**config.mk**
```make
export PLATFORM = ihp-sg13g2
export DESIGN_NAME = alu_cmd_sequencer
export DESIGN_NICKNAME = d
export VERILOG_FILES = /design/src/rtl/alu_cmd_sequencer.sv
export SDC_FILE = /design/constraint.sdc
export NUM_CORES = 1
export LEC_CHECK = 0
export ABC_CLOCK_PERIOD_IN_PS = 1800
export CAP_MARGIN = 5
export CORE_UTILIZATION = 40
export CTS_BUF_LIST = sg13g2_buf_8
export DETAILED_ROUTE_END_ITERATION = 7
export DONT_BUFFER_PORTS = 1
export SLEW_MARGIN = 20
export SYNTH_ARGS = -nofsm -noshare
export SYNTH_HDL_FRONTEND = slang
export SYNTH_SLANG_ARGS = --single-unit
```
**constraint.sdc**
```tcl
create_clock -name clk -period 1.8 [get_ports clk]
set_clock_uncertainty 0.05 [all_clocks]
set_input_delay 0.45 -clock clk [delete_from_list [all_inputs] [get_ports clk]]
set_output_delay 0.45 -clock clk [all_outputs]
set_load 0.005 [all_outputs]
```
**src/rtl/alu_cmd_sequencer.sv**
```systemverilog
`default_nettype none
// ============================================================================
// Module   : alu_cmd_sequencer
// Brief    : Queues ALU commands, issues them with operands from a local
//            register file, writes results back and reports them. Optional
//            macro ALU_ILLEGAL_OP_CHECK_EN rejects opcodes above 5'b10001.
// Revision : 1.0 - initial release
// ============================================================================
module alu_cmd_sequencer #(
    parameter int DATA_W = 32,
    parameter int OP_W   = 5,
    parameter int NREG   = 8,
    parameter int DEPTH  = 4,
    localparam int RW    = $clog2(NREG)
) (
    input  logic              clk,
    input  logic              rst_n,
    input  logic              cmd_valid,
    output logic              cmd_ready,
    input  logic [OP_W-1:0]   cmd_op,
    input  logic [RW-1:0]     cmd_rd,
    input  logic [RW-1:0]     cmd_rs1,
    input  logic [RW-1:0]     cmd_rs2,
    input  logic              ld_en,
    input  logic [RW-1:0]     ld_addr,
    input  logic [DATA_W-1:0] ld_data,
    input  logic [RW-1:0]     rd_addr,
    output logic [DATA_W-1:0] rd_data,
    output logic              alu_enable,
    output logic [OP_W-1:0]   alu_op,
    output logic [DATA_W-1:0] src1,
    output logic [DATA_W-1:0] src2,
    input  logic [DATA_W-1:0] alu_out,
    input  logic              alu_overflow,
    output logic              rsp_valid,
    output logic [RW-1:0]     rsp_rd,
    output logic [DATA_W-1:0] rsp_data,
    output logic              rsp_ovf,
    output logic              ovf_sticky,
    input  logic              ovf_clr,
`ifdef ALU_ILLEGAL_OP_CHECK_EN
    output logic              illegal_op,
`endif
    output logic              busy
);

    localparam int PW = $clog2(DEPTH);
    localparam logic [PW:0] c_full = (PW+1)'(DEPTH);
`ifdef ALU_ILLEGAL_OP_CHECK_EN
    localparam logic [OP_W-1:0] c_max_op = OP_W'(17);
`endif

    typedef enum logic [0:0] {
        S_IDLE = 1'b0,
        S_EXEC = 1'b1
    } state_t;

    state_t r_state;
    state_t w_state_next;

    // Command FIFO storage and pointers
    logic [OP_W-1:0] r_fifo_op  [DEPTH];
    logic [RW-1:0]   r_fifo_rd  [DEPTH];
    logic [RW-1:0]   r_fifo_rs1 [DEPTH];
    logic [RW-1:0]   r_fifo_rs2 [DEPTH];
    logic [PW-1:0]   r_wr_ptr;
    logic [PW-1:0]   r_rd_ptr;
    logic [PW:0]     r_count;

    logic [DATA_W-1:0] r_regs [NREG];

    logic              r_alu_enable;
    logic [OP_W-1:0]   r_alu_op;
    logic [DATA_W-1:0] r_src1;
    logic [DATA_W-1:0] r_src2;
    logic [RW-1:0]     r_exec_rd;
    logic              r_rsp_valid;
    logic [RW-1:0]     r_rsp_rd;
    logic [DATA_W-1:0] r_rsp_data;
    logic              r_rsp_ovf;
    logic              r_ovf_sticky;
`ifdef ALU_ILLEGAL_OP_CHECK_EN
    logic              r_illegal_op;
    logic              w_reject;
`endif

    logic            w_push;
    logic            w_pop;
    logic            w_issue;
    logic            w_writeback;
    logic            w_fifo_empty;
    logic [OP_W-1:0] w_head_op;
    logic [RW-1:0]   w_head_rd;
    logic [RW-1:0]   w_head_rs1;
    logic [RW-1:0]   w_head_rs2;

    assign w_fifo_empty = (r_count == '0);
    assign cmd_ready    = (r_count != c_full);
    assign w_push       = cmd_valid && cmd_ready;
    assign w_head_op    = r_fifo_op[r_rd_ptr];
    assign w_head_rd    = r_fifo_rd[r_rd_ptr];
    assign w_head_rs1   = r_fifo_rs1[r_rd_ptr];
    assign w_head_rs2   = r_fifo_rs2[r_rd_ptr];

    always_ff @(posedge clk or negedge rst_n) begin
        if (!rst_n) begin
            r_state <= S_IDLE;
        end else begin
            r_state <= w_state_next;
        end
    end

    always_comb begin
        w_state_next = r_state;
        w_pop        = 1'b0;
        w_issue      = 1'b0;
        w_writeback  = 1'b0;
`ifdef ALU_ILLEGAL_OP_CHECK_EN
        w_reject     = 1'b0;
`endif
        case (r_state)
            S_IDLE: begin
                if (!w_fifo_empty) begin
                    w_pop = 1'b1;
`ifdef ALU_ILLEGAL_OP_CHECK_EN
                    // Rejected commands never reach the ALU; FSM stays IDLE
                    if (w_head_op > c_max_op) begin
                        w_reject = 1'b1;
                    end else begin
                        w_issue      = 1'b1;
                        w_state_next = S_EXEC;
                    end
`else
                    w_issue      = 1'b1;
                    w_state_next = S_EXEC;
`endif
                end
            end
            S_EXEC: begin
                w_writeback  = 1'b1;
                w_state_next = S_IDLE;
            end
            default: w_state_next = S_IDLE;
        endcase
    end

    // Payload storage needs no reset: only entries between the pointers are live
    always_ff @(posedge clk) begin
        if (w_push) begin
            r_fifo_op[r_wr_ptr]  <= cmd_op;
            r_fifo_rd[r_wr_ptr]  <= cmd_rd;
            r_fifo_rs1[r_wr_ptr] <= cmd_rs1;
            r_fifo_rs2[r_wr_ptr] <= cmd_rs2;
        end
    end

    always_ff @(posedge clk or negedge rst_n) begin
        if (!rst_n) begin
            r_wr_ptr <= '0;
            r_rd_ptr <= '0;
            r_count  <= '0;
        end else begin
            if (w_push) r_wr_ptr <= r_wr_ptr + PW'(1);
            if (w_pop)  r_rd_ptr <= r_rd_ptr + PW'(1);
            case ({w_push, w_pop})
                2'b10:   r_count <= r_count + (PW+1)'(1);
                2'b01:   r_count <= r_count - (PW+1)'(1);
                default: r_count <= r_count;
            endcase
        end
    end

    // Writeback is assigned after the direct load so it wins on a clash
    always_ff @(posedge clk or negedge rst_n) begin
        if (!rst_n) begin
            for (int i = 0; i < NREG; i++) begin
                r_regs[i] <= '0;
            end
        end else begin
            if (ld_en)       r_regs[ld_addr]   <= ld_data;
            if (w_writeback) r_regs[r_exec_rd] <= alu_out;
        end
    end

    always_ff @(posedge clk or negedge rst_n) begin
        if (!rst_n) begin
            r_alu_enable <= 1'b0;
            r_alu_op     <= '0;
            r_src1       <= '0;
            r_src2       <= '0;
            r_exec_rd    <= '0;
            r_rsp_valid  <= 1'b0;
            r_rsp_rd     <= '0;
            r_rsp_data   <= '0;
            r_rsp_ovf    <= 1'b0;
            r_ovf_sticky <= 1'b0;
`ifdef ALU_ILLEGAL_OP_CHECK_EN
            r_illegal_op <= 1'b0;
`endif
        end else begin
            r_rsp_valid <= 1'b0;
            if (w_issue) begin
                r_alu_enable <= 1'b1;
                r_alu_op     <= w_head_op;
                r_src1       <= r_regs[w_head_rs1];
                r_src2       <= r_regs[w_head_rs2];
                r_exec_rd    <= w_head_rd;
            end
            if (w_writeback) begin
                r_alu_enable <= 1'b0;
                r_rsp_valid  <= 1'b1;
                r_rsp_rd     <= r_exec_rd;
                r_rsp_data   <= alu_out;
                r_rsp_ovf    <= alu_overflow;
            end
            if (w_writeback && alu_overflow) begin
                r_ovf_sticky <= 1'b1;
            end else if (ovf_clr) begin
                r_ovf_sticky <= 1'b0;
            end
`ifdef ALU_ILLEGAL_OP_CHECK_EN
            if (w_reject) begin
                r_rsp_valid  <= 1'b1;
                r_rsp_rd     <= w_head_rd;
                r_rsp_data   <= '0;
                r_rsp_ovf    <= 1'b0;
                r_illegal_op <= 1'b1;
            end else if (ovf_clr) begin
                r_illegal_op <= 1'b0;
            end
`endif
        end
    end

    assign rd_data    = r_regs[rd_addr];
    assign alu_enable = r_alu_enable;
    assign alu_op     = r_alu_op;
    assign src1       = r_src1;
    assign src2       = r_src2;
    assign rsp_valid  = r_rsp_valid;
    assign rsp_rd     = r_rsp_rd;
    assign rsp_data   = r_rsp_data;
    assign rsp_ovf    = r_rsp_ovf;
    assign ovf_sticky = r_ovf_sticky;
`ifdef ALU_ILLEGAL_OP_CHECK_EN
    assign illegal_op = r_illegal_op;
`endif
    assign busy       = !w_fifo_empty || (r_state != S_IDLE);

endmodule
`default_nettype wire

```
# Word level (Yosys, flattened, before mapping)
# Memory sizes are Yosys's and may differ from the RTL's. A register that Yosys moved wholly into a read port is not among the register bits.
# Index checks and enable logic that the tools add are counted.
# word_totals
register_bits	367
ramBits	56
inputBits	90
out_inout_bits	142
wordCells	85
mem_count	4
# mem_list
memory	words	word_bits	rd	rd_clocked_by_memory_dff	wr	line	text
r_fifo_op	4	5	1	1	1	62	logic [OP_W-1:0] r_fifo_op [DEPTH];
r_fifo_rd	4	3	1	1	1	63	logic [RW-1:0] r_fifo_rd [DEPTH];
r_fifo_rs1	4	3	1	0	1	64	logic [RW-1:0] r_fifo_rs1 [DEPTH];
r_fifo_rs2	4	3	1	0	1	65	logic [RW-1:0] r_fifo_rs2 [DEPTH];
# op_classes
add_sub_neg	4
n_lt_le_gt_ge	7
eq_ne	3
muxes	29
bitwise_logic	6
reduce_logical	12
# op_table
operator	n
$bwmux 256	2
$mux 256	2
$bmux 32 s3	3
$mux 32	8
$demux 32 s3	2
$ge 4x4->1 const B	5
$not 3->4	5
$mux 1	10
$lt 4x1->1 const B	2
$pmux 3 s2	1
$reduce_bool 2->1	3
$add 2x1->2 const B	2
$logic_and 1x1->1	4
$add 3x1->3 const B	1
$logic_not 1->1	3
$logic_not 3->1	1
$ne 3x3->1 const B	1
$sub 3x1->3 const B	1
$eq 2x1->1 const B	1
$eq 2x2->1 const B	1
$pmux 1 s2	1
$logic_or 1x1->1	1
$not 1->1	1

# Logic depth before layout (Yosys ltp)
# Gate-level depths: netlist of the first run.
# logic_depth
word_depth	9
ltp_mapped	9
depth_no_buf	5

# Worst setup path before layout of the first run
# OpenSTA, ideal clock, no wires.
# synth_timing
path_kind	input to output
from	input port rd_addr[2]
to	output port rd_data[0]
arrival_time_ns	1.280
setup_slack_ns	0.020
cell_stages	5
cell_sequence	buf_1 buf_2 buf_2 mux4_1 mux2_1
# synth_via
elab_chain_len	4
# synth_rtl
item	line	text
from (decl)	27	input logic [RW-1:0] rd_addr,
$not 3->4 (implied by the code)	235	assign rd_data = r_regs[rd_addr];
$bmux 32 s3	235	
$mux 32 (implied by the code) (2 in series)	235	
to (decl)	28	output logic [DATA_W-1:0] rd_data,
# Every way passes these cells. The select of a mux whose other input is x is not followed.

# Worst setup path after layout of the first run
# layout_timing
from	register r_rd_ptr[0]
to	register r_src1[27] (netlist: src1[27])
# layout_via
elab_chain_len	5
# layout_rtl
item	line	text
from (decl)	67	logic [PW-1:0] r_rd_ptr;
from (signal assigned)	164	if (w_pop) r_rd_ptr <= r_rd_ptr + PW'(1);
$mem_v2 4x3	-	
$not 3->4 (implied by the code)	205	r_src1 <= r_regs[w_head_rs1];
$bmux 32 s3	205	
$mux 32 (implied by the code) (2 in series)	205	
to (signal assigned)	205	
to (decl)	74	logic [DATA_W-1:0] r_src1;
# Every way passes these cells. The select of a mux whose other input is x is not followed.
# A chain may end at the register's enable or synchronous reset.

==> results of run 1 <==
[critical path, delay by kind of cell, from the launching register on]
kind,cells,cell delay [ns]
flops,1,0.22
buf+inv,2,0.38
mux,4,0.92
[per-stage QoR]
| step | setup slack (ns) | setup TNS, ns | power [mW] | utilization |
|---|---|---|---|---|
| 3_3_place_gp | -0.219 | -4.00 | 44.4 | 0.408 |
| 6_report | 0.122 | 0 | 50.2 | 0.423 |
| 3_5_place_dp | -0.306 | -7.48 | 45.1 | 0.408 |
| 5_1_grt | 0.0168 | 0 | 52.6 | 0.423 |
| 4_1_cts | 0.0642 | 0 | 50.3 | 0.422 |
| 2_1_floorplan | 0.0196 | 0 | 40.2 | - |
[what timing repair did]
action	in CTS	in global routing
setup buffers	0	2
gates cloned	0	1
pin swaps	0	1
setup endpoints to repair	31	189
gates resized for setup	1	2
[layout by cell type (no fill, tap or decap)]
master and count:
nand2b_2 1, nor4_2 1, xor2_1 3, or2_1 4
nor2b_1 160, a221oi_1 1, nand2_2 1, tiehi 56
nand4_1 1, dfrbpq_1 431, nor3_2 2, buf_2 53
mux4_1 206, and2_1 97, a21oi_1 418, inv_4 1
inv_1 12, nand2_1 104, o21ai_1 101, buf_1 199
mux2_1 258, nor3_1 4, nand3b_1 1, nand2b_1 4
and3_1 1, buf_8 94, inv_2 1, xnor2_1 4
nand3_1 4, nor2_1 171, buf_4 31, buf_16 4
[power groups by stage]
| stage | Combinational (mW) | Sequential [mW] | Clock, mW |
|---|---|---|---|
| 2_1_floorplan | 18.8 | 21.4 | 0 |
| 3_3_place_gp | 21.7 | 22.7 | 0 |
| 3_5_place_dp | 22.2 | 22.9 | 0 |
| 4_1_cts | 22.3 | 22.8 | 5.24 |
| 5_1_grt | 23.8 | 23.2 | 5.58 |
| 6_report | 22.3 | 22.7 | 5.19 |
[registers in the layout, indices dropped and copies added (netlist names), 2 cells and up]
| signal | flops |
|---|---|
| r_rd_ptr | 2 |
| alu_op | 5 |
| r_wr_ptr | 2 |
| r_regs | 256 |
| r_fifo_op | 20 |
| src1 | 32 |
| r_fifo_rs2 | 12 |
| r_exec_rd | 3 |
| r_count | 3 |
| r_fifo_rs1 | 12 |
| src2 | 32 |
| rsp_data | 32 |
| rsp_rd | 3 |
| r_fifo_rd | 12 |
[metal layers]
metal,global-route usage,vias to the layer above,share of wire
Metal1,-,8940,-
Metal2,0.227,8636,0.52
Metal3,0.158,372,0.46
Metal4,0.00110,3,0.024
Metal5,0,-,0.00036
[layout make-up]
cell class	count	area, um2	share of cell area
clock buffer	66	1560	0.0322
inverter	9	54.4	0.00113
multi-input combinational	1547	21900	0.454
clock inverter	5	29.0	0.000601
sequential	431	21100	0.437
tie	56	406	0.00841
timing repair buffer	315	3220	0.0666
[path summary, 6_finish.rpt]
check | end | slack [ns] | depth (start not counted)
max | src1[27] | 0.12 | 6
min | ovf_sticky | 0.14 | 1
max reg2reg | src1[27] | 0.12 | 6
min reg2reg | ovf_sticky | 0.26 | 2
max in group asynchronous | r_regs[116] | 0.81 | 1
min in group asynchronous | rsp_data[5] | 0.17 | 0
[kinds of logic after synthesis]
family / count (synthesis) / share of synthesized area
AO/OA/AOI/OAI: 520 / 0.102
XOR/XNOR: 7 / 0.00220
buffers and inverters: 283 / 0.0679
flip-flops: 431 / 0.457
multiplexers: 464 / 0.271
other: 1 / 0.000157
AND/OR/NAND/NOR: 556 / 0.0990
==> impl_metrics.yaml, run 1 <==
status:
  status: "complete, but fails checks"
  violations: "max-fanout violations"
die:
  rows: 89
  core_area_um2: 114000
  dieWidth_um: 375
  dieArea_um2: 140000
  pin_count: 232
  die_h_um: 375
  initial_utilization: 0.405
  n_tap_cell: 0
cells_and_area:
  nNetsFinal: 2514
  drive_above_1_share: 0.0778
  fill_cells: 6656
  design_area_um2: 48300
  n_antenna_cell: 0
  syn_to_final_growth_pct: 4.63
  finalNonFillerCells: 2429
setup_path:
  critical_path_arrival_ns: 1.85
  crit_path_max_fanout: 7
  timing.critical_path.from: "r_rd_ptr[0]"
  critPathSlowestCell: "mux4_1"
  critPathLaunchType: "flop"
  required_ns: 1.97
  crit_chain: "mux4_1, buf_8, buf_1, mux4_1, mux2_1, mux2_1"
  worst_path_largest_cell_delay_ns: 0.36
  endpoint_kind: "flop"
  rr_startpoint: "r_rd_ptr[0]"
  path_class: "flop to flop"
yosys:
  synth_cell_types: 30
  synth_commonest_cells: "dfrbpq_1 (431), a21oi_1 (418), mux2_1 (258), mux4_1 (206), nor2_1 (171)"
  synth.area.top_cells: "dfrbpq_1 (46%), mux4_1 (17%), mux2_1 (10%)"
  yosysTopAreaCell: "dfrbpq_1"
  seq_area_frac_synth: 0.457
  synth-warning-count: 1
  ys_ff_latch: 431
  synth-main-ff-cell: "dfrbpq_1"
  netlist.area_leader.share: 0.457
  yosysMostFrequentCell: "dfrbpq_1"
  synth_area_um2: 46200
  syn_inst: 2262
  postSynthAreaPerCell_um2: 20.4
drt:
  metal4WireLength_um: 2580
  viasPerCell: 7.39
  drt_wl_total_um: 105000
  firstDrtPassIters: 5
  remaining_drc_errors: 0
  final_antenna_net_count: 0
  drtIter0Drc: 992
  wire_per_inst_um: 43.3
  wl_metal3_um: 48400
  vias: 18000
  metal2_length_um: 54300
clock_tree:
  clk_latency_ns: 0.34
  cts_max_level: 3
  cts_sinks: 431
  root_buffer: "buf_8"
  clockBufferDepth: 3
  cts_tree: "done"
  cts_buffers: 64
  path_clk_slew_ns: 0.03
  postCtsHoldBufs: 0
power_and_ir_drop:
  ir_drop_v: 0.0174
  internal_power_mw: 36.5
  leakagePower_nw: 4420
  comb_power_share: 0.444
  power.density_nw_per_um2: 1040
  switching_power_mw: 13.7
  p_seq_frac: 0.453
  switching_share: 0.273
  clkPwrFrac: 0.103
grt:
  grt_max_degree: 376
  antenna_found_initial: 0
  grt_pass1_vias: 18100
  track_usage: 0.0950
  grt_pass1_wl_um: 153000
  overflow: 0
timing:
  drv_slew: 0
  worst_hold_slack_ns: 0.142
  slew_headroom: 0.747
  rsz0062_at_grt: "no"
  fin_crit_ns: 1.68
  finalSetupViolCount: 0
  hold_viol: 0
  tightest_slew_ns: 0.635
  drv_fanout: 2
  fin_crit_sh: 0.932
  fmax_mhz: 596
flow_run:
  cap_violations: 0
placement:
  place_congestion: 0.520
  io_buffers: 0
  dp_cells: 2354
  hpwl_um: 77900
  dpl-instance-area_um2: 46600
hold_path:
  worstHoldPathType: "input port to flop"
  hold_start: "ovf_clr"
(Power assumes the default switching activity.)
==> run 2, diff against run 1 <==
--- a/config.mk
+++ b/config.mk
@@ -7,10 +7,12 @@
 export LEC_CHECK = 0
 export ABC_CLOCK_PERIOD_IN_PS = 1800
 export CAP_MARGIN = 5
+export CORE_ASPECT_RATIO = 0.7
 export CORE_UTILIZATION = 40
 export CTS_BUF_LIST = sg13g2_buf_8
 export DETAILED_ROUTE_END_ITERATION = 7
 export DONT_BUFFER_PORTS = 1
+export PLACE_DENSITY = 0.55
 export SLEW_MARGIN = 20
 export SYNTH_ARGS = -nofsm -noshare
 export SYNTH_HDL_FRONTEND = slang
==> run 2 against run 1 <==
Compared with the run above:
- the run now ends clean
- non-clock buffer count decreased by 24
- global-route usage rose by 0.43 points
- design area is 1.1% lower
- sequential power barely moved
- first-iteration DRC count is 1.8% higher
- routed wire length up 4.1%
- clock power barely moved
- combinational power decreased by 2%
- flip-flop and latch count did not move
- critical path type unchanged
- critical endpoint is now src2[3]
==> impl_metrics.yaml, run 2 (synthesis gave the netlist of run 1 again) <==
clock_tree:
  clk_latency_ns: 0.35
  root_buffer: "buf_8"
  cts_buffers: 63
  cts_max_level: 3
  postCtsHoldBufs: 0
  clockBufferDepth: 3
  cts_tree: "done"
  cts_sinks: 431
  path_clk_slew_ns: 0.04
placement:
  io_buffers: 0
  hpwl_um: 80200
  dp_cells: 2334
  dpl-instance-area_um2: 46300
  post-place-ws_ns: 0.00704
  place_congestion: 0.477
grt:
  top_usage_layer: "Metal2"
  grt_pass1_wl_um: 159000
  antenna_found_initial: 0
  gr-usage-metal4: 0.00158
  track_usage: 0.0993
  use_metal2: 0.235
  overflow: 0
  grtUsagemetal3: 0.167
  grt_pass1_vias: 18500
  grt_max_degree: 376
timing:
  finalSetupTns_ns: 0
  hold_viol: 0
  finalSetupViolCount: 0
  worst_hold_slack_ns: 0.147
  fin_crit_ns: 1.58
  tightest_slew_ns: 1.52
  layout_setup_ws_ns: 0.219
  fmax_mhz: 633
  drv_slew: 0
  rsz0062_at_grt: "no"
  slew_headroom: 0.393
  drv_fanout: 0
  fin_crit_sh: 0.878
die:
  dieArea_um2: 141000
  dieWidth_um: 441
  die_h_um: 319
  core_area_um2: 113000
  n_tap_cell: 0
  rows: 74
  pin_count: 232
  initial_utilization: 0.407
setup_path:
  critPathSlowestCell: "dfrbpq_1"
  timing.critical_path.from: "r_rd_ptr[0]"
  critical_path_arrival_ns: 1.75
  critPathBufInv: 4
  r2r-end: "src2[3]"
  crit_family: "multiplexers"
  crit_path_max_fanout: 8
  required_ns: 1.97
  worst_path_largest_cell_delay_ns: 0.26
  worstSetupEndpoint: "src2[3]"
  r2r_cells: 8
  r2r_setup_slack_ns: 0.22
  path_class: "flop to flop"
  cp.depth: 8
  critPathLaunchType: "flop"
  endpoint_kind: "flop"
  rr_startpoint: "r_rd_ptr[0]"
  crit_chain: "buf_2, mux4_1, buf_8, buf_8, buf_2, mux4_1, mux2_1, mux2_1"
power_and_ir_drop:
  internal_power_mw: 36.1
  ir_drop_v: 0.0103
  power_mw: 49.8
  leakagePower_nw: 4400
  power.density_nw_per_um2: 1040
  comb_power_share: 0.437
  p_seq_frac: 0.458
  clkPwrFrac: 0.105
  switching_share: 0.275
  switching_power_mw: 13.7
drt:
  metal4WireLength_um: 2280
  viasPerCell: 7.40
  drt_wl_total_um: 110000
  vias: 17800
  remaining_drc_errors: 0
  final_antenna_net_count: 0
  firstDrtPassIters: 5
  metal2_length_um: 56600
  wire_per_inst_um: 45.6
  wl_metal3_um: 50600
  drtIter0Drc: 1010
cells_and_area:
  fin_util: 0.421
  largest_register: "r_regs"
  largest_reg_flops: 256
  design_area_um2: 47800
  drive_above_1_share: 0.0733
  final_common_cell: "dfrbpq_1"
  layout_common_cells: "dfrbpq_1 (431), a21oi_1 (418), mux2_1 (258)"
  nNetsFinal: 2489
  syn_to_final_growth_pct: 3.48
  n_antenna_cell: 0
  finalNonFillerCells: 2400
flow_run:
  cap_violations: 0
hold_path:
  worstHoldPathType: "input port to flop"
status:
  status: "finished, final reports clean"
==> run 2: changes by cell type in the layout (fill, tap and decap cells not counted) <==
cell	change
inv_1	-3
inv_2	-1
nand2b_1	+1
nor4_1	+1
buf_8	-10
buf_2	+4
nor4_2	-1
buf_16	-4
buf_1	-15
nand2b_2	-1
==> run 2: layout make-up <==
class | instances | area (um2)
multi-input cells | 1547 | 21900
fillers | 6648 | 65700
inverters | 9 | 54.4
repair buffers | 291 | 2750
flip-flops and latches | 431 | 21100
clock inverters | 1 | 5.44
tie cells | 56 | 406
clock buffers | 65 | 1530
==> run 2: how the worst min path moves through the flow <==
stage | start | to | depth (start not counted)
5_1_grt | alu_out[24] | r_regs[56] | 2
4_1_cts | ovf_clr | ovf_sticky | 1
3_5_place_dp | rsp_ovf | rsp_ovf | 2
2_1_floorplan | r_state | rsp_valid | 0
6_report | alu_out[13] | r_regs[77] | 2
3_3_place_gp | ovf_sticky | ovf_sticky | 2
==> run 2: power by group through the flow <==
stage / sequential, mW / combinational [mW] / clock [mW]
after floorplan: 21.4 / 18.8 / 0
after global placement: 22.8 / 21.6 / 0
after detailed placement: 23.0 / 21.9 / 0
after CTS: 22.9 / 22.0 / 5.23
after global routing: 23.3 / 23.5 / 5.62
final: 22.8 / 21.8 / 5.21
==> run 2: routing by layer <==
layer	vias to the layer above	share of wire
Metal5	-	0.00049
Metal2	8601	0.52
Metal4	6	0.021
Metal3	291	0.46
Metal1	8865	-
==> run 2: timing repair <==
item	4_1_cts	5_1_grt
setup buffers	0	0
gates resized for setup	0	1
endpoints found under the setup margin	0	8
==> run 3, diff against run 2 <==
--- a/config.mk
+++ b/config.mk
@@ -8,11 +8,13 @@
 export ABC_CLOCK_PERIOD_IN_PS = 1800
 export CAP_MARGIN = 5
 export CORE_ASPECT_RATIO = 0.7
+export CORE_MARGIN = 20
 export CORE_UTILIZATION = 40
 export CTS_BUF_LIST = sg13g2_buf_8
 export DETAILED_ROUTE_END_ITERATION = 7
 export DONT_BUFFER_PORTS = 1
 export PLACE_DENSITY = 0.55
+export SETUP_SLACK_MARGIN = 0.05
 export SLEW_MARGIN = 20
 export SYNTH_ARGS = -nofsm -noshare
 export SYNTH_HDL_FRONTEND = slang
==> run 3 against run 2 <==
Compared with the run above:
- worst setup slack got worse by 0.065 ns
- register-to-register slack got worse by 0.07 ns
- fmax decreased by 4.0%
- clock power increased by 0.8%
- die area increased by 2.7%
- routed wire length increased by 1.6%
- sequential share of layout area about the same
- clock-buffer cell count increased by 1
- cell count about the same
- largest power group unchanged
==> impl_metrics.yaml, run 3 (synthesis gave the netlist of run 1 again) <==
cells_and_area:
  largest_register: "r_regs"
  largest_reg_flops: 256
  finalNonFillerCells: 2402
  design_area_um2: 47800
  drive_above_1_share: 0.0699
  final_common_cell: "dfrbpq_1"
  layout_common_cells: "dfrbpq_1 (429), a21oi_1 (418), mux2_1 (258)"
  n_antenna_cell: 0
  syn_to_final_growth_pct: 3.44
  nNetsFinal: 2488
grt:
  grt_max_degree: 376
  grt_pass1_vias: 18500
  overflow: 0
  track_usage: 0.0973
  grt_pass1_wl_um: 160000
  antenna_found_initial: 0
placement:
  hpwl_um: 81600
  dpl-instance-area_um2: 46200
  place_congestion: 0.491
  io_buffers: 0
  dp_cells: 2330
timing:
  finalSetupViolCount: 0
  rsz0062_at_grt: "no"
  hold_viol: 0
  fin_crit_ns: 1.65
  drv_slew: 0
  worst_hold_slack_ns: 0.144
  slew_headroom: 0.712
  fin_crit_sh: 0.914
  finalSetupTns_ns: 0
  drv_fanout: 0
  tightest_slew_ns: 0.722
  fmax_mhz: 608
setup_path:
  rr_startpoint: "r_rd_ptr[1]"
  required_ns: 1.97
  critPathSlowestCell: "dfrbpq_1"
  path_class: "flop to flop"
  r2r_cells: 6
  r2r_setup_slack_ns: 0.15
  endpoint_kind: "flop"
  critPathBufInv: 2
  worst_path_largest_cell_delay_ns: 0.32
  critPathLaunchType: "flop"
  crit_path_max_fanout: 8
  crit_chain: "mux4_1, buf_8, buf_2, mux4_1, mux2_1, mux2_1"
  r2r-end: "src2[20]"
  crit_family: "multiplexers"
  critical_path_arrival_ns: 1.81
  cp.depth: 6
hold_path:
  hold_start: "ovf_clr"
  hold_depth: 1
  whs_endpoint: "ovf_sticky"
  worstHoldPathType: "input port to flop"
drt:
  remaining_drc_errors: 0
  wire_per_inst_um: 46.3
  final_antenna_net_count: 0
  vias: 17900
  drt_wl_total_um: 111000
  firstDrtPassIters: 4
  viasPerCell: 7.45
  drtIter0Drc: 891
power_and_ir_drop:
  comb_power_share: 0.431
  p_seq_frac: 0.463
  leakagePower_nw: 4410
  internal_power_mw: 35.9
  switching_power_mw: 13.6
  switching_share: 0.275
  ir_drop_v: 0.0185
  clkPwrFrac: 0.106
  power.density_nw_per_um2: 1040
  power_mw: 49.5
die:
  initial_utilization: 0.407
  dieWidth_um: 446
  dieArea_um2: 145000
  core_area_um2: 113000
  rows: 74
  n_tap_cell: 0
  pin_count: 232
  die_h_um: 324
clock_tree:
  cts_sinks: 431
  path_clk_slew_ns: 0.03
  cts_max_level: 3
  cts_buffers: 64
  clk_latency_ns: 0.34
  clockBufferDepth: 3
  root_buffer: "buf_8"
  cts_tree: "done"
flow_run:
  cap_violations: 0
status:
  status: "finished, final reports clean"
==> run 3: changes by cell type in the layout (fill, tap and decap cells not counted), sizes merged <==
cell and change:
buf -1, inv +3
==> run 3: timing repair <==
item                                   CTS  global route
setup buffers                            2             0
endpoints found under the hold margin    0             0
setup endpoints to repair               41            64
hold buffers                             0             0
pin swaps                                1             0
cloned                                   0             0
gates resized for setup                  2             2
==> run 3: worst max-delay path by stage <==
| stage | start | to | slack (ns) |
|---|---|---|---|
| floorplan | rd_addr[2] | rd_data[0] | 0.02 |
| global placement | r_state | r_regs[70] | -0.03 |
| detailed placement | rst_n | src2[6] | -0.12 |
| CTS | r_rd_ptr[0] | src2[4] | 0.07 |
| global route | r_rd_ptr[1] | src2[20] | 0.07 |
| finish | r_rd_ptr[1] | src2[20] | 0.15 |
==> run 3: final cells by class <==
| type | count | area, um2 |
|---|---|---|
| fillers | 6590 | 65700 |
| multi-input cells | 1547 | 21900 |
| flip-flops and latches | 431 | 21100 |
| repair buffers | 289 | 2680 |
| clock buffers | 66 | 1560 |
| tie cells | 56 | 406 |
| inverters | 9 | 54.4 |
| clock inverters | 4 | 25.4 |
==> run 3: metrics by stage <==
stage / worst slack [ns] / utilization
after floorplan: 0.0196 / -
after global placement: -0.0265 / 0.407
after detailed placement: -0.118 / 0.407
after CTS: 0.0655 / 0.421
after global routing: 0.0733 / 0.421
final: 0.154 / 0.421
==> run 3: power by group through the flow <==
stage,registers (mW),clock network (mW),logic (mW)
finish,22.9,5.25,21.4
global route,23.5,5.61,22.8
CTS,23.0,5.27,21.4
detailed placement,23.2,0,21.4
global placement,23.0,0,21.0
floorplan,21.4,0,18.8
==> run 3: layer usage <==
metal / global-route usage / share of wire / routed length (um) / vias to the layer above
Metal1: - / - / - / 8856
Metal2: 0.225 / 0.52 / 57500 / 8756
Metal3: 0.167 / 0.46 / 51700 / 291
Metal4: 0.00125 / 0.018 / 2040 / 2
Metal5: 0 / 0.000081 / 9 / -
